The PDK used here is ASAP7 with modified .lib files: the timing, capacitance and power values were changed, while the .lef, .gds and wire RC files are unchanged. All results below are for the modified .lib, and differ from what the original PDK gives.

$ cat config.mk
export PLATFORM = asap7
export DESIGN_NAME = fxp_multiplier_flat
export DESIGN_NICKNAME = d
export VERILOG_FILES = /design/src/rtl/fxp_pkg.sv /design/src/rtl/fxp_multiplier_if.sv /design/src/rtl/fxp_sat.sv /design/src/rtl/fxp_multiplier.sv /design/src/flat_wrapper.sv
export SDC_FILE = /design/constraint.sdc
export NUM_CORES = 1
export LEC_CHECK = 0
export ABC_AREA = 0
export BUFFER_PORTS_ARGS = -buffer_cell BUFx3_ASAP7_75t_R
export CAP_MARGIN = 0
export CORE_MARGIN = 1.2
export CORE_UTILIZATION = 40
export CORNER = TC
export CTS_CLUSTER_DIAMETER = 8
export DETAILED_ROUTE_END_ITERATION = 16
export PLACE_DENSITY = 0.54
export SKIP_LAST_GASP = 1
export SYNTH_ARGS = -nofsm -noshare
export SYNTH_HDL_FRONTEND = slang
export SYNTH_SLANG_ARGS = --single-unit
export TC_NLDM_LIB_FILES = /design/modified/asap7sc7p5t_AO_RVT_TT_nldm_211120.lib /design/modified/asap7sc7p5t_INVBUF_RVT_TT_nldm_220122.lib /design/modified/asap7sc7p5t_OA_RVT_TT_nldm_211120.lib /design/modified/asap7sc7p5t_SIMPLE_RVT_TT_nldm_211120.lib /design/modified/asap7sc7p5t_SEQ_RVT_TT_nldm_220123.lib
$ cat constraint.sdc
# times in ps, capacitances in fF
create_clock -name clk -period 1339 [get_ports clk]
set_input_delay 133.9 -clock clk [delete_from_list [all_inputs] [get_ports clk]]
set_output_delay 133.9 -clock clk [all_outputs]
set_load 5 [all_outputs]
$ cat src/rtl/fxp_pkg.sv
// Shared fixed-point definitions for the render-math blocks (multiplier, divider).
// Format is two's complement with 1 sign bit, FXP_INTEGER integer bits and FXP_DECIMAL fraction bits.
package fxp_pkg;

  localparam int FXP_INTEGER   = 10;
  localparam int FXP_DECIMAL   = 7;
  localparam int FXP_PRECISION = 1 + FXP_INTEGER + FXP_DECIMAL;

  localparam logic [FXP_PRECISION-1:0] FXP_MAX = {1'b0, {(FXP_PRECISION-1){1'b1}}};
  localparam logic [FXP_PRECISION-1:0] FXP_MIN = {1'b1, {(FXP_PRECISION-1){1'b0}}};
  localparam logic [FXP_PRECISION-1:0] FXP_ONE = FXP_PRECISION'(1) << FXP_DECIMAL;

  typedef enum logic [1:0] {
    IDLE,
    BUSY,
    FIN,
    DONE
  } mul_state_t;

endpackage

$ cat src/rtl/fxp_multiplier_if.sv
// Operand/result bus of the fixed-point multiplier.
interface fxp_multiplier_if
  import fxp_pkg::*;
#(
  parameter int PRECISION = FXP_PRECISION
);

  // Both channels are valid/ready: a transfer happens on a rising clk edge where
  // valid and ready are both high; the source holds data stable while valid is high
  // and ready is low, and valid never depends combinationally on ready.
  logic                 in_vld;
  logic                 in_rdy;
  logic [PRECISION-1:0] in_a;
  logic [PRECISION-1:0] in_b;
  logic                 out_vld;
  logic                 out_rdy;
  logic [PRECISION-1:0] out_p;
  logic                 out_sat;

  modport master (
    output in_vld, in_a, in_b, out_rdy,
    input  in_rdy, out_vld, out_p, out_sat
  );

  modport slave (
    input  in_vld, in_a, in_b, out_rdy,
    output in_rdy, out_vld, out_p, out_sat
  );

endinterface

$ cat src/rtl/fxp_sat.sv
// Turns an unsigned magnitude plus a sign into a clamped signed fixed-point word.
// A zero magnitude always yields +0; the sat flag marks a clamped result.
module fxp_sat
  import fxp_pkg::*;
#(
  parameter int MAG_W     = 2 * FXP_PRECISION - FXP_DECIMAL,
  parameter int PRECISION = FXP_PRECISION
) (
  input  logic [MAG_W-1:0]     mag,
  input  logic                 sign,
  output logic [PRECISION-1:0] p,
  output logic                 sat
);

  // The negative range reaches one step further than the positive one.
  localparam logic [MAG_W-1:0] POS_LIM = MAG_W'((64'd1 << (PRECISION - 1)) - 64'd1);
  localparam logic [MAG_W-1:0] NEG_LIM = MAG_W'(64'd1 << (PRECISION - 1));

  always_comb begin
    p   = mag[PRECISION-1:0];
    sat = 1'b0;
    if (!sign && (mag > POS_LIM)) begin
      p   = {1'b0, {(PRECISION-1){1'b1}}};
      sat = 1'b1;
    end else if (sign && (mag > NEG_LIM)) begin
      p   = {1'b1, {(PRECISION-1){1'b0}}};
      sat = 1'b1;
    end else if (sign) begin
      p = -mag[PRECISION-1:0];
    end
  end

endmodule

$ cat src/rtl/fxp_multiplier.sv
// Iterative radix-2 shift-add signed fixed-point multiplier; one product every few cycles.
// Works on magnitudes, truncates the fraction (round toward zero) and saturates.
module fxp_multiplier
  import fxp_pkg::*;
#(
  parameter int INTEGER   = FXP_INTEGER,
  parameter int DECIMAL   = FXP_DECIMAL,
  parameter int PRECISION = 1 + INTEGER + DECIMAL
) (
  input  logic               clk,
  input  logic               rst_n,
  fxp_multiplier_if.slave    bus,
  output mul_state_t         dbg_state
);

  localparam int ACC_W = 2 * PRECISION;
  localparam int MAG_W = ACC_W - DECIMAL;
  localparam int CNT_W = $clog2(PRECISION);

  mul_state_t           state, state_nxt;
  logic [ACC_W-1:0]     acc;
  logic [ACC_W-1:0]     mcand;
  logic [PRECISION-1:0] mplier;
  logic [CNT_W-1:0]     count;
  logic                 sign;
  logic [PRECISION-1:0] p_reg;
  logic                 sat_reg;
  logic [PRECISION-1:0] mag_a, mag_b;
  logic [PRECISION-1:0] sat_p;
  logic                 sat_flag;

  // -2^(P-1) negates to itself, which read as unsigned is exactly its magnitude.
  assign mag_a = bus.in_a[PRECISION-1] ? -bus.in_a : bus.in_a;
  assign mag_b = bus.in_b[PRECISION-1] ? -bus.in_b : bus.in_b;

  assign bus.in_rdy  = (state == IDLE);
  assign bus.out_vld = (state == DONE);
  assign bus.out_p   = p_reg;
  assign bus.out_sat = sat_reg;
  assign dbg_state   = state;

  always_ff @(posedge clk or negedge rst_n) begin
    if (!rst_n) state <= IDLE;
    else        state <= state_nxt;
  end

  always_comb begin
    state_nxt = state;
    unique case (state)
      IDLE:    if (bus.in_vld) state_nxt = BUSY;
      BUSY:    if (count == CNT_W'(PRECISION - 1)) state_nxt = FIN;
      FIN:     state_nxt = DONE;
      DONE:    if (bus.out_rdy) state_nxt = IDLE;
      default: state_nxt = IDLE;
    endcase
  end

  always_ff @(posedge clk or negedge rst_n) begin
    if (!rst_n) begin
      acc     <= '0;
      mcand   <= '0;
      mplier  <= '0;
      count   <= '0;
      sign    <= 1'b0;
      p_reg   <= '0;
      sat_reg <= 1'b0;
    end else begin
      case (state)
        IDLE: begin
          if (bus.in_vld) begin
            acc    <= '0;
            mcand  <= {{PRECISION{1'b0}}, mag_a};
            mplier <= mag_b;
            count  <= '0;
            sign   <= bus.in_a[PRECISION-1] ^ bus.in_b[PRECISION-1];
          end
        end
        BUSY: begin
          if (mplier[0]) acc <= acc + mcand;
          mplier <= mplier >> 1;
          mcand  <= mcand << 1;
          count  <= count + CNT_W'(1);
        end
        FIN: begin
          p_reg   <= sat_p;
          sat_reg <= sat_flag;
        end
        default: ;
      endcase
    end
  end

  fxp_sat #(
    .MAG_W     (MAG_W),
    .PRECISION (PRECISION)
  ) u_sat (
    .mag  (acc[ACC_W-1:DECIMAL]),
    .sign (sign),
    .p    (sat_p),
    .sat  (sat_flag)
  );

endmodule

$ cat src/flat_wrapper.sv
// flat-port wrapper written by rule: the top's interface ports become plain ports
module fxp_multiplier_flat import fxp_pkg::*;
#(
  parameter int INTEGER   = FXP_INTEGER,
  parameter int DECIMAL   = FXP_DECIMAL,
  parameter int PRECISION = 1 + INTEGER + DECIMAL
)
  (clk, rst_n, dbg_state, bus_in_vld, bus_in_a, bus_in_b, bus_out_rdy, bus_in_rdy, bus_out_vld, bus_out_p, bus_out_sat);
  fxp_multiplier_if #(.PRECISION(PRECISION)) bus_i ();
  input  logic clk;
  input  logic rst_n;
  output mul_state_t dbg_state;
  input wire logic [$bits(bus_i.in_vld)-1:0] bus_in_vld;
  input wire logic [$bits(bus_i.in_a)-1:0] bus_in_a;
  input wire logic [$bits(bus_i.in_b)-1:0] bus_in_b;
  input wire logic [$bits(bus_i.out_rdy)-1:0] bus_out_rdy;
  output wire logic [$bits(bus_i.in_rdy)-1:0] bus_in_rdy;
  output wire logic [$bits(bus_i.out_vld)-1:0] bus_out_vld;
  output wire logic [$bits(bus_i.out_p)-1:0] bus_out_p;
  output wire logic [$bits(bus_i.out_sat)-1:0] bus_out_sat;
  assign bus_i.in_vld = bus_in_vld;
  assign bus_i.in_a = bus_in_a;
  assign bus_i.in_b = bus_in_b;
  assign bus_i.out_rdy = bus_out_rdy;
  assign bus_in_rdy = bus_i.in_rdy;
  assign bus_out_vld = bus_i.out_vld;
  assign bus_out_p = bus_i.out_p;
  assign bus_out_sat = bus_i.out_sat;
  fxp_multiplier #(.INTEGER(INTEGER), .DECIMAL(DECIMAL), .PRECISION(PRECISION)) u_core (.clk(clk), .rst_n(rst_n), .bus(bus_i), .dbg_state(dbg_state));
endmodule
$ cat asap7_excerpts/config.mk
# Excerpt of asap7/config.mk
# A value set with ?= is a default, which the design's own settings replace.
export DONT_USE_CELLS          = *x1p*_ASAP7* *xp*_ASAP7*
export DONT_USE_CELLS          += SDF* ICG*
export IO_PLACER_H             ?= M4
export IO_PLACER_V             ?= M5
export PLACE_DENSITY ?= 0.60
export MIN_ROUTING_LAYER       ?= M2
export MIN_CLK_ROUTING_LAYER   ?= M4
export MAX_ROUTING_LAYER       ?= M7
$ cat asap7_excerpts/tech.lef
# Excerpt of asap7/lef/asap7_tech_1x_201209.lef
LAYER M1
  TYPE ROUTING ;
  DIRECTION VERTICAL ;
  PITCH 0.036 ;
  WIDTH 0.018 ;
END M1
LAYER M2
  TYPE ROUTING ;
  DIRECTION HORIZONTAL ;
  WIDTH 0.018 ;
  PITCH 0.045 0.036 ;
END M2
LAYER M3
  TYPE ROUTING ;
  DIRECTION VERTICAL ;
  PITCH 0.036 ;
  WIDTH 0.018 ;
END M3
LAYER M4
  TYPE ROUTING ;
  DIRECTION HORIZONTAL ;
  PITCH 0.048 ;
  WIDTH 0.024 ;
END M4
LAYER M5
  TYPE ROUTING ;
  DIRECTION VERTICAL ;
  PITCH 0.048 ;
  WIDTH 0.024 ;
END M5
LAYER M6
  TYPE ROUTING ;
  DIRECTION HORIZONTAL ;
  PITCH 0.064 ;
  WIDTH 0.032 ;
END M6
LAYER M7
  TYPE ROUTING ;
  DIRECTION VERTICAL ;
  PITCH 0.064 ;
  WIDTH 0.032 ;
  TYPE ROUTING ;
  DIRECTION VERTICAL ;
END M7
# Excerpt of asap7/lef/asap7sc7p5t_28_R_1x_220121a.lef
SITE asap7sc7p5t
  CLASS CORE ;
  SIZE 0.054 BY 0.270 ;
END asap7sc7p5t
$ cat asap7_excerpts/setRC.tcl
# Excerpt of asap7/setRC.tcl
# kohm/um and fF/um, for estimates until the routed wires are extracted.
set_layer_rc -layer M2 -resistance 4.62311E-02 -capacitance 1.84542E-01
set_layer_rc -layer M3 -resistance 3.63251E-02 -capacitance 1.53955E-01
set_layer_rc -layer M4 -resistance 2.03083E-02 -capacitance 1.89434E-01
set_layer_rc -layer M5 -resistance 1.93005E-02 -capacitance 1.71593E-01
set_layer_rc -layer M6 -resistance 1.18619E-02 -capacitance 1.76146E-01
set_layer_rc -layer M7 -resistance 1.25311E-02 -capacitance 1.47030E-01
set_wire_rc -signal -resistance 3.23151E-02 -capacitance 1.73323E-01
set_wire_rc -clock -resistance 5.13971E-02 -capacitance 1.44549E-01
$ cat asap7_excerpts/modified/cells.lib
/* modified .lib: these are not the original PDK's values */
/* Excerpt of the modified library that the flow read. It holds, for a selection of cell families,
   the type with the most total area after synthesis of run 1. Some cells of the worst setup path
   after layout of run 1 are included. Some of that path's arcs have their delay table, with only
   the index points near the path's slews and loads. The other tables are samples, cut to their
   first index points. All files have the units and conditions of the first. Everything else is left
   out. */
/* /design/modified/asap7sc7p5t_AO_RVT_TT_nldm_211120.lib (modified) */
library (asap7sc7p5t_AO_RVT_TT_nldm_211120) {
  delay_model : table_lookup;
  capacitive_load_unit (1,ff);
  leakage_power_unit : "1pW";
  time_unit : "1ps";
  voltage_unit : "1V";
  nom_voltage : 0.7;
  lu_table_template (delay_template_7x7_x1) {
    variable_1 : input_net_transition;
    variable_2 : total_output_net_capacitance;
  }
  power_lut_template (power_template_7x7_x1) {
    variable_1 : input_transition_time;
    variable_2 : total_output_net_capacitance;
  }
  cell (AO21x1_ASAP7_75t_R) {
    area : 0.08748;
    leakage_power () {
      value : 53.3865;
    }
    pin (Y) {
      direction : output;
      function : "(A1 * A2) + (B)";
      max_capacitance : 46.08;
      internal_power () {
        related_pin : "B";
        when : "(!A1 * !A2)";
        rise_power (power_template_7x7_x1) {
          index_1 ("5, 10");
          index_2 ("0.72, 1.44");
          values ( \
            "0.148576, 0.154535", \
            "0.142461, 0.148083" \
          );
        }
      }
    }
    pin (A1) {
      direction : input;
      capacitance : 0.706152;
    }
    pin (A2) {
      direction : input;
      capacitance : 0.723925;
    }
    pin (B) {
      direction : input;
      capacitance : 0.724836;
    }
  }
  cell (AOI21x1_ASAP7_75t_R) {
    area : 0.11664;
    pin (Y) {
      direction : output;
      function : "(!A1 * !B) + (!A2 * !B)";
      max_capacitance : 23.04;
      timing () {
        related_pin : "A2";
        timing_sense : negative_unate;
        timing_type : combinational;
        cell_rise (delay_template_7x7_x1) {
          index_1 ("20, 40");
          index_2 ("0.36, 0.72");
          values ( \
            "13.4666, 15.2456", \
            "16.9282, 19.0905" \
          );
        }
      }
    }
    pin (A1) {
      direction : input;
      capacitance : 1.4129;
    }
    pin (A2) {
      direction : input;
      capacitance : 1.22338;
    }
    pin (B) {
      direction : input;
      capacitance : 1.44065;
    }
  }
}
/* /design/modified/asap7sc7p5t_INVBUF_RVT_TT_nldm_220122.lib (modified) */
library (asap7sc7p5t_INVBUF_RVT_TT_nldm_211120) {
  lu_table_template (delay_template_7x7_x1) {
    variable_1 : input_net_transition;
    variable_2 : total_output_net_capacitance;
  }
  cell (BUFx2_ASAP7_75t_R) {
    area : 0.0729;
    leakage_power () {
      value : 107.777;
    }
    pin (Y) {
      direction : output;
      function : "A";
      max_capacitance : 92.16;
    }
    pin (A) {
      direction : input;
      capacitance : 0.523593;
    }
  }
  cell (BUFx3_ASAP7_75t_R) {
    area : 0.08748;
    pin (Y) {
      direction : output;
      function : "A";
      max_capacitance : 92.16;
      timing () {
        related_pin : "A";
        timing_sense : positive_unate;
        timing_type : combinational;
        cell_fall (delay_template_7x7_x1) {
          index_1 ("5, 10");
          index_2 ("2.88, 5.76");
          values ( \
            "13.2067, 15.8378", \
            "14.3965, 17.0265" \
          );
        }
      }
    }
    pin (A) {
      direction : input;
      capacitance : 0.616998;
    }
  }
  cell (INVx1_ASAP7_75t_R) {
    area : 0.04374;
    leakage_power () {
      value : 30.6953;
    }
    pin (Y) {
      direction : output;
      function : "!A";
      max_capacitance : 46.08;
      timing () {
        related_pin : "A";
        timing_sense : negative_unate;
        timing_type : combinational;
        cell_rise (delay_template_7x7_x1) {
          index_1 ("5, 10");
          index_2 ("0.72, 1.44, 2.88");
          values ( \
            "5.31851, 7.57776, 11.9931", \
            "6.69851, 8.94424, 13.3309" \
          );
        }
      }
    }
    pin (A) {
      direction : input;
      capacitance : 0.626127;
    }
  }
}
/* /design/modified/asap7sc7p5t_OA_RVT_TT_nldm_211120.lib (modified) */
library (asap7sc7p5t_OA_RVT_TT_nldm_211120) {
  lu_table_template (delay_template_7x7_x1) {
    variable_1 : input_net_transition;
    variable_2 : total_output_net_capacitance;
  }
  cell (OA21x2_ASAP7_75t_R) {
    area : 0.10206;
    leakage_power () {
      value : 96.0239;
    }
    pin (Y) {
      direction : output;
      function : "(A1 * B) + (A2 * B)";
      max_capacitance : 92.16;
      timing () {
        related_pin : "A1";
        timing_sense : positive_unate;
        timing_type : combinational;
        cell_rise (delay_template_7x7_x1) {
          index_1 ("5, 10");
          index_2 ("1.44, 2.88, 5.76");
          values ( \
            "14.7244, 17.2989, 21.7673", \
            "15.7861, 18.3588, 22.8217" \
          );
        }
      }
    }
    pin (A1) {
      direction : input;
      capacitance : 0.660074;
    }
    pin (A2) {
      direction : input;
      capacitance : 0.69602;
    }
    pin (B) {
      direction : input;
      capacitance : 0.681458;
    }
  }
}
/* /design/modified/asap7sc7p5t_SIMPLE_RVT_TT_nldm_211120.lib (modified) */
library (asap7sc7p5t_SIMPLE_RVT_TT_nldm_211120) {
  lu_table_template (delay_template_7x7_x1) {
    variable_1 : input_net_transition;
    variable_2 : total_output_net_capacitance;
  }
  power_lut_template (power_template_7x7_x1) {
    variable_1 : input_transition_time;
    variable_2 : total_output_net_capacitance;
  }
  cell (AND3x1_ASAP7_75t_R) {
    area : 0.08748;
    leakage_power () {
      value : 62.4712;
    }
    pin (Y) {
      direction : output;
      function : "(A * B * C)";
      max_capacitance : 46.08;
      timing () {
        related_pin : "A";
        timing_sense : positive_unate;
        timing_type : combinational;
        cell_rise (delay_template_7x7_x1) {
          index_1 ("5, 10");
          index_2 ("0.72, 1.44");
          values ( \
            "25.8458, 30.309", \
            "27.3748, 31.8939" \
          );
        }
      }
    }
    pin (A) {
      direction : input;
      capacitance : 0.748989;
    }
    pin (B) {
      direction : input;
      capacitance : 0.702329;
    }
    pin (C) {
      direction : input;
      capacitance : 0.701408;
    }
  }
  cell (MAJx2_ASAP7_75t_R) {
    area : 0.13122;
    leakage_power () {
      value : 86.522;
    }
    pin (Y) {
      direction : output;
      function : "(A * B) + (A * C) + (B * C)";
      max_capacitance : 92.16;
      timing () {
        related_pin : "A";
        timing_sense : positive_unate;
        timing_type : combinational;
        cell_rise (delay_template_7x7_x1) {
          index_1 ("5, 10, 20");
          index_2 ("1.44, 2.88");
          values ( \
            "21.5884, 25.4192", \
            "23.058, 26.8812", \
            "26.2804, 30.0887" \
          );
        }
      }
    }
    pin (A) {
      direction : input;
      capacitance : 0.579689;
    }
    pin (B) {
      direction : input;
      capacitance : 1.09388;
    }
    pin (C) {
      direction : input;
      capacitance : 0.93024;
    }
  }
  cell (NAND2x1_ASAP7_75t_R) {
    area : 0.08748;
    leakage_power () {
      value : 66.6019;
    }
    pin (Y) {
      direction : output;
      function : "(!A) + (!B)";
      max_capacitance : 46.08;
      timing () {
        related_pin : "A";
        timing_sense : negative_unate;
        timing_type : combinational;
        cell_rise (delay_template_7x7_x1) {
          index_1 ("5, 10");
          index_2 ("0.72, 1.44, 2.88");
          values ( \
            "12.3487, 15.8761, 22.7561", \
            "14.3901, 18.0333, 24.8903" \
          );
        }
      }
    }
    pin (A) {
      direction : input;
      capacitance : 0.940674;
    }
    pin (B) {
      direction : input;
      capacitance : 0.940814;
    }
  }
  cell (NOR2x1_ASAP7_75t_R) {
    area : 0.08748;
    leakage_power () {
      value : 49.2377;
    }
    pin (Y) {
      direction : output;
      function : "(!A * !B)";
      max_capacitance : 46.08;
      timing () {
        related_pin : "A";
        timing_sense : negative_unate;
        timing_type : combinational;
        cell_rise (delay_template_7x7_x1) {
          index_1 ("5, 10, 20");
          index_2 ("0.72, 1.44");
          values ( \
            "11.2054, 14.5927", \
            "13.0207, 16.4348", \
            "15.903, 19.702" \
          );
        }
      }
    }
    pin (A) {
      direction : input;
      capacitance : 0.951292;
    }
    pin (B) {
      direction : input;
      capacitance : 0.966321;
    }
  }
  cell (OR3x1_ASAP7_75t_R) {
    area : 0.08748;
    leakage_power () {
      value : 64.2112;
    }
    pin (Y) {
      direction : output;
      function : "(A) + (B) + (C)";
      max_capacitance : 46.08;
      timing () {
        related_pin : "C";
        timing_sense : positive_unate;
        timing_type : combinational;
        cell_fall (delay_template_7x7_x1) {
          index_1 ("20, 40");
          index_2 ("0.72, 1.44, 2.88, 5.76");
          values ( \
            "36.7717, 41.0101, 48.0023, 60.1516", \
            "41.1235, 45.4036, 52.4442, 64.5592" \
          );
        }
      }
    }
    pin (A) {
      direction : input;
      capacitance : 0.745301;
    }
    pin (B) {
      direction : input;
      capacitance : 0.696858;
    }
    pin (C) {
      direction : input;
      capacitance : 0.697218;
    }
  }
  cell (OR4x1_ASAP7_75t_R) {
    area : 0.10206;
    pin (Y) {
      direction : output;
      function : "(A) + (B) + (C) + (D)";
      max_capacitance : 46.08;
      timing () {
        related_pin : "B";
        timing_sense : positive_unate;
        timing_type : combinational;
        cell_fall (delay_template_7x7_x1) {
          index_1 ("5, 10, 20");
          index_2 ("1.44, 2.88, 5.76");
          values ( \
            "45.3194, 53.1218, 66.1407", \
            "46.5321, 54.3143, 67.3376", \
            "49.093, 56.8743, 69.9078" \
          );
        }
      }
      timing () {
        related_pin : "D";
        timing_sense : positive_unate;
        timing_type : combinational;
        cell_fall (delay_template_7x7_x1) {
          index_1 ("20, 40, 80");
          index_2 ("0.72, 1.44, 2.88, 5.76");
          values ( \
            "46.6678, 51.4812, 59.2659, 72.2993", \
            "50.6942, 55.4935, 63.2388, 76.2682", \
            "56.4727, 61.422, 69.4744, 82.7167" \
          );
        }
      }
    }
    pin (A) {
      direction : input;
      capacitance : 0.751181;
    }
    pin (B) {
      direction : input;
      capacitance : 0.695337;
    }
    pin (C) {
      direction : input;
      capacitance : 0.690199;
    }
    pin (D) {
      direction : input;
      capacitance : 0.714712;
    }
  }
  cell (TIEHIx1_ASAP7_75t_R) {
    area : 0.04374;
    leakage_power () {
      value : 0.5261;
    }
    pin (H) {
      direction : output;
      function : "1";
    }
  }
  cell (XNOR2x2_ASAP7_75t_R) {
    area : 0.16038;
    leakage_power () {
      value : 149.018;
    }
    pin (Y) {
      direction : output;
      function : "(A * B) + (!A * !B)";
      max_capacitance : 92.16;
      timing () {
        related_pin : "A";
        timing_sense : positive_unate;
        timing_type : combinational;
        when : "B";
        cell_rise (delay_template_7x7_x1) {
          index_1 ("5, 10");
          index_2 ("1.44, 2.88");
          values ( \
            "18.5456, 21.6754", \
            "19.5234, 22.6529" \
          );
        }
      }
      internal_power () {
        related_pin : "B";
        when : "!A";
        rise_power (power_template_7x7_x1) {
          index_1 ("5, 10, 20");
          index_2 ("1.44, 2.88, 5.76");
          values ( \
            "0.710052, 0.721417, 0.732585", \
            "0.704311, 0.715205, 0.725964", \
            "0.695858, 0.706752, 0.718123" \
          );
        }
      }
    }
    pin (A) {
      direction : input;
      capacitance : 0.826757;
    }
    pin (B) {
      direction : input;
      capacitance : 0.799296;
    }
  }
}
/* /design/modified/asap7sc7p5t_SEQ_RVT_TT_nldm_220123.lib (modified) */
library (asap7sc7p5t_SEQ_RVT_TT_nldm_220123) {
  lu_table_template (delay_template_7x7) {
    variable_1 : input_net_transition;
    variable_2 : total_output_net_capacitance;
  }
  power_lut_template (passive_power_template_7x1) {
    variable_1 : input_transition_time;
  }
  cell (DFFASRHQNx1_ASAP7_75t_R) {
    area : 0.37908;
    leakage_power () {
      value : 126.964;
    }
    pin (QN) {
      direction : output;
      function : "IQN";
      max_capacitance : 46.08;
      timing () {
        related_pin : "CLK";
        timing_sense : non_unate;
        timing_type : rising_edge;
        cell_rise (delay_template_7x7) {
          index_1 ("5, 10");
          index_2 ("0.72, 1.44");
          values ( \
            "35.9002, 39.5308", \
            "37.1075, 40.7369" \
          );
        }
      }
    }
    pin (CLK) {
      direction : input;
      capacitance : 0.499931;
      internal_power () {
        when : "(!D * !RESETN * !SETN * !QN)";
        rise_power (passive_power_template_7x1) {
          index_1 ("5, 10");
          values ( \
            "0.424552, 0.419932" \
          );
        }
      }
    }
    pin (D) {
      direction : input;
      capacitance : 0.606613;
    }
    pin (RESETN) {
      direction : input;
      capacitance : 0.798973;
    }
    pin (SETN) {
      direction : input;
      capacitance : 1.16581;
    }
    ff (IQN,IQNN) {
      clear : "!SETN";
      clocked_on : "CLK";
      next_state : "!D";
      preset : "!RESETN";
    }
  }
}
(results with the modified .lib)
---- Cells and area after synthesis of run 1, for the excerpt's cell types ----
instances and area
  cell              number  total area (um2)
  DFFASRHQNx1       117     44.352
  XNOR2x2           72      11.547
  AO21x1            86      7.523
  BUFx2             91      6.634
  OA21x2            54      5.511
  NAND2x1           62      5.424
  AND3x1            44      3.849
  INVx1             88      3.849
  MAJx2             25      3.280
  OR3x1             27      2.362
  AOI21x1           17      1.983
  OR4x1             15      1.531
  NOR2x1            14      1.225
  BUFx3             4       0.350
  TIEHIx1           1       0.044
  other types (29)  301     39.235
  all cells         1,018   138.700

---- Cell delays on the worst setup path of the routed design of run 1 ----
Extracted parasitics: loads include the wires, and delays are computed at the effective capacitance, not at the whole load.
start of the path
  path kind ............................... input-to-reg
  input arrival ........................... 133.9 ps
arc by arc
  cell     pins   edge in and out  input wire delay (ps)  input transition (ps)  fanout  output load (fF)  cell delay (ps)
  BUFx3    A->Y   fall->fall       0.0                    0.1                    5       4.40              13.1
  OR4x1    B->Y   fall->fall       0.7                    11.1                   3       2.65              53.3
  OR3x1    C->Y   fall->fall       0.2                    32.9                   3       2.48              48.9
  OR3x1    C->Y   fall->fall       0.1                    28.8                   4       3.34              51.8
  OR4x1    D->Y   fall->fall       0.3                    35.7                   4       3.42              64.7
  OR4x1    D->Y   fall->fall       0.3                    39.5                   3       2.57              61.4
  OR3x1    C->Y   fall->fall       0.2                    32.4                   2       1.82              45.5
  OR4x1    D->Y   fall->fall       0.1                    23.5                   1       1.34              51.4
  AOI21x1  A2->Y  fall->rise       0.1                    23.4                   1       0.71              15.8
end of the path
  arrival ................................. 541.8 ps
  required time ........................... 1,374.3 ps
  setup slack ............................. 832.5 ps

(results with the modified .lib)
==> results.sh, run 1 <==
export IMPL_cap_violations=0
export IMPL_synthToLayoutAreaGrowth_pct=9.58
export IMPL_dpl_cell_area_um2=146
export IMPL_synth_cell_area_um2=139
export IMPL_via_per_inst=7.55
export IMPL_skew_ps=4.97
export IMPL_place_hpwl_um=2070
export IMPL_rows=68
export IMPL_vias=9611
export IMPL_coreArea_um2=341
export IMPL_p_sw_share_pct=37.4
export IMPL_dieArea_um2=442
export IMPL_cts_resized=0
export IMPL_ant_nets=0
export IMPL_grt_pass1_vias=8613
export IMPL_ys_ff_latch=117
export IMPL_nets=1165
export IMPL_cts_setup_buffers=0
export IMPL_grt_total_usage_pct=7.95
export IMPL_pin_count=63
export IMPL_clk_latency_ps=58
export IMPL_fin_crit_ps=507
export IMPL_cp_start_kind="primary input"
export IMPL_m4_length_um=207
export IMPL_drt_iter0_markers=251
export IMPL_p_leak_nw=62.3
export IMPL_wl_m3_um=1390
export IMPL_synth_area_per_cell_um2=0.136
export IMPL_m3_usage_pct=15.7
export IMPL_clock_sinks=117
export IMPL_drt_total_wl_um=2890
export IMPL_multiInputGateArea_um2=83.3
export IMPL_grt_max_degree=71
export IMPL_overflow=0
export IMPL_place_gp_congestion=0.541
export IMPL_r2r_start="u_core.acc[7]"
export IMPL_grt_first_pass_wirelength_um=4500
export IMPL_synth_flop_cell="DFFASRHQNx1"
export IMPL_slew_headroom_pct=19.7
export IMPL_first_pass_iters=4
export IMPL_drt_m2_wl_um=1260
export IMPL_crit_arrival_ps=542
export IMPL_drc=0
export IMPL_die_y_um=21.0
export IMPL_power_clock_fraction_pct=12.3
export IMPL_r2r_end="u_core.bus.out_p[16]"
export IMPL_synthArstFlopShare_pct=100
export IMPL_status="completed"
export IMPL_critPathMaxFanout=5
export IMPL_power_switching_w=0.000422
export IMPL_crit_end="u_core.mcand[17]"
export IMPL_cts_made_buffers=17
export IMPL_drive_gt1_share_pct=34.5
export IMPL_m4_usage_pct=1.99
export IMPL_fin_area_um2=152
export IMPL_use_m2_pct=19.8
export IMPL_path_clk_slew_ps=13
export IMPL_final_cell_mix="117 x DFFASRHQNx1, 117 x TIEHIx1, 88 x INVx1"
export IMPL_cts_path_max_buffers=2
export IMPL_end_kind="flop"
export IMPL_rr_worst_depth=9
export IMPL_setup_viol=0
export IMPL_cts_root_buf="BUFx4"
export IMPL_reg2reg_slack_ps=836
export IMPL_synth_seq_area_share_pct=32.0
export IMPL_routedWlPerCell_um=2.27
export IMPL_ir_drop_uv=1770
export IMPL_holdBufCountCts=0
export IMPL_start_util_pct=40.7
export IMPL_drv_slew=0
export IMPL_power_density_nw_per_um2=7430
export IMPL_p_comb_share_pct=56.9
export IMPL_rsz0062_at_grt="false"
export IMPL_hold_slack_ps=40.6
export IMPL_synth_warnings=1
export IMPL_busiest_layer="M2"
export IMPL_htreeDepth=4
export IMPL_seq_area_um2=44.4
export IMPL_timing_setup_tns_ps=0
export IMPL_path_class="primary input to flop"
export IMPL_synth_cell_types=44
export IMPL_die_x_um=21.0
export IMPL_crit_start="bus_in_a[0]"
export IMPL_syn_inst=1018
export IMPL_hold_viol=0
export IMPL_worst_pin_slew_ps=257
export IMPL_cts_tree="built"
export IMPL_clock_fmax_mhz=1970
export IMPL_seq_power_share_pct=30.7
export IMPL_nFillCells=1793
export IMPL_internal_power_w=0.000707
export IMPL_power_w=0.00113
export IMPL_port_buffers=62
export IMPL_finalCritPeriodShare_pct=37.8
export IMPL_hold_class="flop to flop"
export IMPL_antenna_cells=0
export IMPL_critPathRequiredTime_ps=1374
cell families (layout without fill, tap and decap cells):
| logic type | Yosys count | count (layout) | share of synthesized area [%] |
|---|---|---|---|
| xor+xnor | 118 | 118 | 13.6 |
| buf+inv | 185 | 188 | 7.97 |
| compound gates | 320 | 320 | 26.8 |
| simple gates | 251 | 251 | 17.1 |
| other cells | 1 | 117 | 0.0315 |
| fa+ha+maj | 26 | 26 | 2.51 |
| flops | 117 | 117 | 32.0 |
synth_stat cells (all sizes together), types with 15 or more instances:
cell type	number	area share (%)
DFFASRHQN	117	32
BUF	97	5.2
INV	88	2.8
AO21	86	5.4
XNOR2	72	8.3
NAND2	63	4.0
OA21	54	4.0
XOR2	46	5.3
AND3	45	2.8
OAI21	44	3.7
OAI22	36	3.8
AND2	33	2.1
OR3	27	1.7
MAJ	25	2.4
OR2	21	1.3
AND4	18	1.3
AOI21	17	1.4
OA211	17	1.4
AO221	16	1.7
AO32	16	1.3
OR4	15	1.1
how the worst min path moves through the flow:
stage / startpoint / endpoint / slack, ps / cells past startpoint
after floorplan: u_core.mplier[17] / u_core.mplier[17] / 39 / 1
after global placement: u_core.mplier[17] / u_core.mplier[17] / 40 / 1
after detailed placement: u_core.mplier[17] / u_core.mplier[17] / 41 / 1
after CTS: u_core.mplier[17] / u_core.mplier[17] / 41 / 1
after global routing: u_core.mplier[17] / u_core.mplier[17] / 42 / 1
final: u_core.mplier[17] / u_core.mplier[17] / 41 / 1
worst max-delay path: stages:
cell and delay [ps]:
BUFx3 13, OR4x1 53, OR3x1 49, OR3x1 52, OR4x1 65, OR4x1 61, OR3x1 46, OR4x1 51
AOI21x1 16
state kept, by name (all words and copies together), names as in the netlist:
register	cells
u_core.acc	36
u_core.bus.out_p	18
u_core.bus.out_sat	1
u_core.count	5
u_core.dbg_state	2
u_core.mcand	36
u_core.mplier	18
u_core.sign	1
power groups by stage:
stage | combinational, W | sequential, W | clock [W]
finish | 0.000643 | 0.000347 | 0.000139
global route | 0.000668 | 0.000353 | 0.000144
CTS | 0.000645 | 0.000347 | 0.000141
detailed placement | 0.000644 | 0.000350 | 0
global placement | 0.000642 | 0.000349 | 0
floorplan | 0.000681 | 0.000275 | 0
per-stage QoR:
stage                     instances  worst slack [ps]  util, %
final                          1273               832     44.6
after global routing           1273               824     44.6
after CTS                      1273               834     44.6
after detailed placement       1241               781     43.0
after global placement         1241               781     43.0
after floorplan                1134               807        -
cell type report:
type                       count  area share, %
clock inverter                15           1.40
tie                          117           3.37
sequential                   117           29.2
multi-input combinational    715           54.8
clock buffer                  17           2.22
inverter                      88           2.53
tap                          136           2.61
timing repair buffer          68           3.91
metal layers:
layer  vias to the layer above  part of all wire (%)
M1                        3643                     -
M2                        5578                    44
M3                         367                    48
M4                          23                   7.2
M5                           0                  0.90
M6                           0                     0
M7                           -                     0
Power figures use the tool's default switching activity.
==> run 2, diff against run 1 <==
--- a/config.mk
+++ b/config.mk
@@ -5,7 +5,7 @@
 export SDC_FILE = /design/constraint.sdc
 export NUM_CORES = 1
 export LEC_CHECK = 0
-export ABC_AREA = 0
+export ABC_AREA = 1
 export BUFFER_PORTS_ARGS = -buffer_cell BUFx3_ASAP7_75t_R
 export CAP_MARGIN = 0
 export CORE_MARGIN = 1.2
@@ -13,7 +13,7 @@
 export CORNER = TC
 export CTS_CLUSTER_DIAMETER = 8
 export DETAILED_ROUTE_END_ITERATION = 16
-export PLACE_DENSITY = 0.54
+export PLACE_DENSITY = 0.57
 export SKIP_LAST_GASP = 1
 export SYNTH_ARGS = -nofsm -noshare
 export SYNTH_HDL_FRONTEND = slang
==> constraint.sdc (replaced) <==
# times in ps, capacitances in fF
create_clock -name clk -period 430 [get_ports clk]
set_input_delay 43 -clock clk [delete_from_list [all_inputs] [get_ports clk]]
set_output_delay 43 -clock clk [all_outputs]
set_load 5 [all_outputs]
(results with the modified .lib)
==> run 2 against run 1 <==
  * The flow now finishes with violations (hold timing)
  * Synthesized area fell by 1.2%
  * Flip-flop and latch count unchanged
  * Final cell count up 12%
  * Register-to-register slack worse by 760 ps
  * Non-clock buffer count up 7
  * Combinational power rose to 3.4 times the previous value
  * Sequential power rose to 2.9 times the previous value
  * Global-route usage rose by 0.26 points
  * Design area is 1.5% higher
  * Largest cell class unchanged
  * Highest routed layer is now M6
==> results.sh, run 2 <==
export IMPL_rows=67
export IMPL_cts_resized=0
export IMPL_die_y_um=20.9
export IMPL_port_buffers=62
export IMPL_drt_m2_wl_um=1260
export IMPL_critPathRequiredTime_ps=471
export IMPL_path_clk_slew_ps=11
export IMPL_hold_slack_ps=-0.971
export IMPL_synth_flop_cell="DFFASRHQNx1"
export IMPL_place_hpwl_um=2260
export IMPL_htreeDepth=4
export IMPL_power_density_nw_per_um2=23300
export IMPL_pin_count=63
export IMPL_syn_inst=1107
export IMPL_r2r_start="u_core.dbg_state[0]"
export IMPL_cts_root_buf="BUFx4"
export IMPL_netlist_top_cells_count="232 x INVx1, 123 x AO21x1, 121 x OAI21x1, 117 x DFFASRHQNx1, 90 x NAND2x1"
export IMPL_crit_arrival_ps=394
export IMPL_cts_made_buffers=17
export IMPL_clock_sinks=117
export IMPL_cts_tree="built"
export IMPL_hold_viol=1
export IMPL_grt_total_usage_pct=8.21
export IMPL_synth_seq_area_share_pct=32.4
export IMPL_synth_top_area_cell="DFFASRHQNx1"
export IMPL_antenna_cells=0
export IMPL_cts_setup_buffers=0
export IMPL_status="finished, violations left"
export IMPL_dpl_cell_area_um2=150
export IMPL_setup_viol=0
export IMPL_holdBufCountCts=0
export IMPL_largest_registers="u_core.acc x36, u_core.mcand x36"
export IMPL_critPathMaxFanout=24
export IMPL_synthToLayoutAreaGrowth_pct=12.6
export IMPL_power_w=0.00359
export IMPL_path_class="flop to flop"
export IMPL_fin_area_um2=154
export IMPL_cts_path_max_buffers=2
export IMPL_grt_max_degree=70
export IMPL_path_cells="NAND2x1 -> NOR2x1 -> INVx1 -> NAND2x2 -> BUFx3 -> INVx2 -> OR3x1 -> OAI21x1"
export IMPL_slew_headroom_pct=12.3
export IMPL_routedWlPerCell_um=2.06
export IMPL_finalCritPeriodShare_pct=82.0
export IMPL_clock_fmax_mhz=2830
export IMPL_ant_nets=0
export IMPL_ir_drop_uv=5700
export IMPL_via_per_inst=6.85
export IMPL_synth_cell_area_um2=137
export IMPL_violations="hold timing"
export IMPL_grt_pass1_vias=8868
export IMPL_grt_first_pass_wirelength_um=4570
export IMPL_first_pass_iters=4
export IMPL_final_common_cell="INVx1"
export IMPL_worst_pin_slew_ps=281
export IMPL_dp_cells=1396
export IMPL_drive_gt1_share_pct=22.9
export IMPL_drt_iter0_markers=221
export IMPL_m4_length_um=207
export IMPL_die_x_um=20.9
export IMPL_skew_ps=4.63
export IMPL_instances_no_fill=1427
export IMPL_rsz0062_at_grt="false"
export IMPL_cp_start_kind="flop"
export IMPL_timing_setup_tns_ps=0
export IMPL_dieArea_um2=437
export IMPL_p_leak_nw=61.8
export IMPL_cp_slowest_cell="OR3x1"
export IMPL_final_cell_mix="231 x INVx1, 122 x AO21x1, 121 x OAI21x1"
export IMPL_yosysMostFrequentCell="INVx1"
export IMPL_synth_cell_types=36
export IMPL_drc=0
export IMPL_synth_warnings=1
export IMPL_ys_ff_latch=117
export IMPL_cap_violations=0
export IMPL_wl_m3_um=1430
export IMPL_cpPeakStageDelay_ps=56
export IMPL_end_kind="flop"
export IMPL_drt_total_wl_um=2940
export IMPL_place_gp_congestion=0.569
export IMPL_fin_crit_ps=353
export IMPL_synth_area_leaders="DFFASRHQNx1 32%, OAI21x1 10%, XOR2x2 8.5%"
export IMPL_hold_class="primary input to asynchronous set/reset pin"
export IMPL_synthArstFlopShare_pct=100
export IMPL_vias=9776
export IMPL_clk_latency_ps=58
export IMPL_drv_slew=0
export IMPL_start_util_pct=41.1
export IMPL_overflow=0
export IMPL_coreArea_um2=333
export IMPL_synth_area_per_cell_um2=0.124
export IMPL_nets=1322
export IMPL_synth_top_cell_area_share_pct=32.4
export IMPL_crit_start="u_core.dbg_state[0]"
## run 2: cells by family after synthesis
kind of cell | share of synthesized area, %
xor gates and xnor gates | 11.9
buffers and inverters | 9.71
AOI/OAI and AO/OA | 28.2
DFF | 32.4
and+or+nand+nor | 17.3
other | 0.0319
adders and majority gates | 0.436
## run 2: power breakdown
group | internal [W] | switching [W]
registers | 0.000830 | 0.000172
clock network | 0.000264 | 0.000148
logic | 0.00115 | 0.00102
## run 2: per-layer routing
metal	part of all wire (%)	global-route usage, %
M7	0	0
M6	0.10	0
M5	1.1	1.28
M4	7.1	2.49
M3	49	16.4
M2	43	19.8
## run 2: final timing paths
path	endpoint	slack, ps	depth (start not counted)
setup / recovery	u_core.acc[1]	77	8
hold / removal	u_core.mplier[0]	-1	1
setup reg to reg	u_core.acc[1]	77	8
hold reg to reg	u_core.bus.out_p[10]	39	1
max in group asynchronous	u_core.bus.out_p[2]	346	1
min in group clk	u_core.mcand[2]	8	3
## run 2: per-stage QoR
step | setup slack [ps] | util (%)
2_1_floorplan | 142 | -
3_3_place_gp | 88.0 | 44.9
3_5_place_dp | 79.7 | 44.9
4_1_cts | 77.4 | 46.3
5_1_grt | 60.9 | 46.3
6_report | 77.2 | 46.3
## run 2: cell type report
class                      count  area [µm²]
clock buffer                  21        3.79
clock inverter                10       0.758
fill                        1863         179
inverter                     236        10.4
multi-input combinational    717        79.3
sequential                   117        44.4
tap                          134        3.91
tie                          117        5.12
timing repair buffer          75        6.62
## run 2: worst max-delay path: cells and delay by family, from the launching register on
family	cells	cell delay (ps)
buffers and inverters	3	115
and+or+nand+nor	4	152
AOI/OAI and AO/OA	1	7
DFF	1	52
==> run 3, diff against run 2 <==
==> constraint.sdc (replaced) <==
# times in ps, capacitances in fF
create_clock -name clk -period 320 [get_ports clk]
set_input_delay 32 -clock clk [delete_from_list [all_inputs] [get_ports clk]]
set_output_delay 32 -clock clk [all_outputs]
set_load 5 [all_outputs]
(results with the modified .lib)
==> run 3 against run 2 <==
  * The run now ends clean
  * Wire length is 1.8% higher
  * Register-to-register slack worse by 61 ps
  * Utilization is 0.90 points higher
  * Clock skew grew 0.71 ps
  * Non-clock buffer count rose by 33
  * Largest power group unchanged
==> results.sh, run 3 (synthesis gave the netlist of run 2 again) <==
export IMPL_status="completed"
export IMPL_place_hpwl_um=2350
export IMPL_drive_gt1_share_pct=25.0
export IMPL_grt_total_usage_pct=8.43
export IMPL_fin_crit_ps=304
export IMPL_path_clk_slew_ps=11
export IMPL_timing_setup_tns_ps=0
export IMPL_rsz0062_at_grt="false"
export IMPL_hold_class="primary input to flop"
export IMPL_routedWlPerCell_um=2.05
export IMPL_clk_latency_ps=59
export IMPL_cp_start_kind="flop"
export IMPL_power_density_nw_per_um2=31200
export IMPL_r2r_end="u_core.acc[32]"
export IMPL_r2r_start="u_core.mcand[0]"
export IMPL_skew_ps=5.33
export IMPL_rr_worst_depth=16
export IMPL_nets=1355
export IMPL_start_util_pct=41.1
export IMPL_setup_viol=0
export IMPL_ant_nets=0
export IMPL_first_pass_iters=4
export IMPL_end_kind="flop"
export IMPL_fin_util_pct=47.2
export IMPL_clock_fmax_mhz=3290
export IMPL_coreArea_um2=333
export IMPL_finalCritPeriodShare_pct=94.9
export IMPL_cts_made_buffers=17
export IMPL_cts_path_max_buffers=2
export IMPL_final_cell_mix="230 x INVx1, 122 x AO21x1, 121 x OAI21x1"
export IMPL_grt_max_degree=39
export IMPL_clock_sinks=117
export IMPL_drc=0
export IMPL_holdPathEnd="u_core.dbg_state[0]"
export IMPL_drt_iter0_markers=132
export IMPL_dieArea_um2=437
export IMPL_final_common_cell="INVx1"
export IMPL_worstHoldStart="bus_out_rdy"
export IMPL_hold_viol=0
export IMPL_pre_cts_slack_ps=5.89
export IMPL_grt_first_pass_wirelength_um=4680
export IMPL_grt_pass1_vias=9075
export IMPL_die_y_um=20.9
export IMPL_cts_root_buf="BUFx4"
export IMPL_largest_registers="u_core.acc x36, u_core.mcand x36"
export IMPL_cap_violations=0
export IMPL_path_class="flop to flop"
export IMPL_worst_pin_slew_ps=112
export IMPL_p_leak_nw=65.4
export IMPL_power_w=0.00491
export IMPL_cts_tree="built"
export IMPL_synthToLayoutAreaGrowth_pct=14.8
export IMPL_nFillCells=1877
export IMPL_drt_total_wl_um=2990
export IMPL_critPathRequiredTime_ps=360
export IMPL_critPathMaxFanout=4
export IMPL_setup_ws_ps=16.4
export IMPL_port_buffers=62
export IMPL_htreeDepth=4
export IMPL_crit_arrival_ps=344
export IMPL_overflow=0
export IMPL_reg2reg_slack_ps=16
export IMPL_ir_drop_uv=8230
export IMPL_slew_headroom_pct=65.1
export IMPL_pin_count=63
export IMPL_place_gp_congestion=0.574
export IMPL_vias=9928
export IMPL_drv_slew=0
export IMPL_via_per_inst=6.80
export IMPL_min_path_cells=3
export IMPL_antenna_cells=0
export IMPL_rows=67
export IMPL_die_x_um=20.9
==> run 3: final cells by class <==
class,count,area (µm²),share of cell area [%]
Multi-Input combinational cell,717,79.4,50.5
Inverter,236,10.4,6.62
Tap cell,134,3.91,2.48
Timing Repair Buffer,108,9.54,6.06
Clock buffer,22,3.86,2.46
Clock inverter,9,0.700,0.445
Sequential cell,117,44.4,28.2
Tie cell,117,5.12,3.25
==> run 3: worst max path at each step <==
stage | from | endpoint | slack (ps)
6_report | u_core.mcand[0] | u_core.acc[32] | 16
3_3_place_gp | u_core.mcand[0] | u_core.acc[32] | 12
5_1_grt | u_core.mcand[0] | u_core.acc[32] | 4
3_5_place_dp | u_core.mcand[0] | u_core.acc[32] | 6
4_1_cts | u_core.mcand[0] | u_core.acc[32] | 4
2_1_floorplan | u_core.mcand[0] | u_core.acc[32] | 32
==> run 3: metrics by stage <==
stage | hold WS (ps) | instances | instance area, µm²
after CTS | 0.654 | 1458 | 157
after detailed placement | 39.8 | 1422 | 152
after global placement | 39.6 | 1422 | 152
after floorplan | 17.2 | 1223 | 142
after global routing | 1.45 | 1460 | 157
final | 5.77 | 1460 | 157
==> run 3: metal layers <==
metal	up-vias	track usage, %	wire, µm
M7	-	0	0
M3	427	16.8	1460
M5	0	1.57	42
M2	5597	20.4	1260
M1	3874	-	-
M6	0	0	0
M4	30	2.30	226
==> run 3: report_power, final <==
group / internal, W / switching, W
sequential: 0.00111 / 0.000181
combinational: 0.00161 / 0.00144
clock: 0.000359 / 0.000197
total: 0.00308 / 0.00182
==> run 3: repair_timing <==
action / in CTS / in global routing
setup buffers: 0 / 1
hold buffers: 5 / 1
resized for setup: 0 / 2
endpoints found under the setup margin: 0 / 5
endpoints found under the hold margin: 38 / 4
==> run 3: critical path, cell delays in order, from the launching register on <==
cell,delay [ps]
DFFASRHQNx1,43
INVx2,11
NAND2x2,16
INVx1,10
FAx1,20
INVx1,13
NAND2x1,20
AO21x1,27
OA21x2,21
OAI21x1,13
INVx1,11
OAI21x1,12
NAND2x1,16
INVx1,9
OAI21x1,8
XOR2x2,23
OAI21x1,9
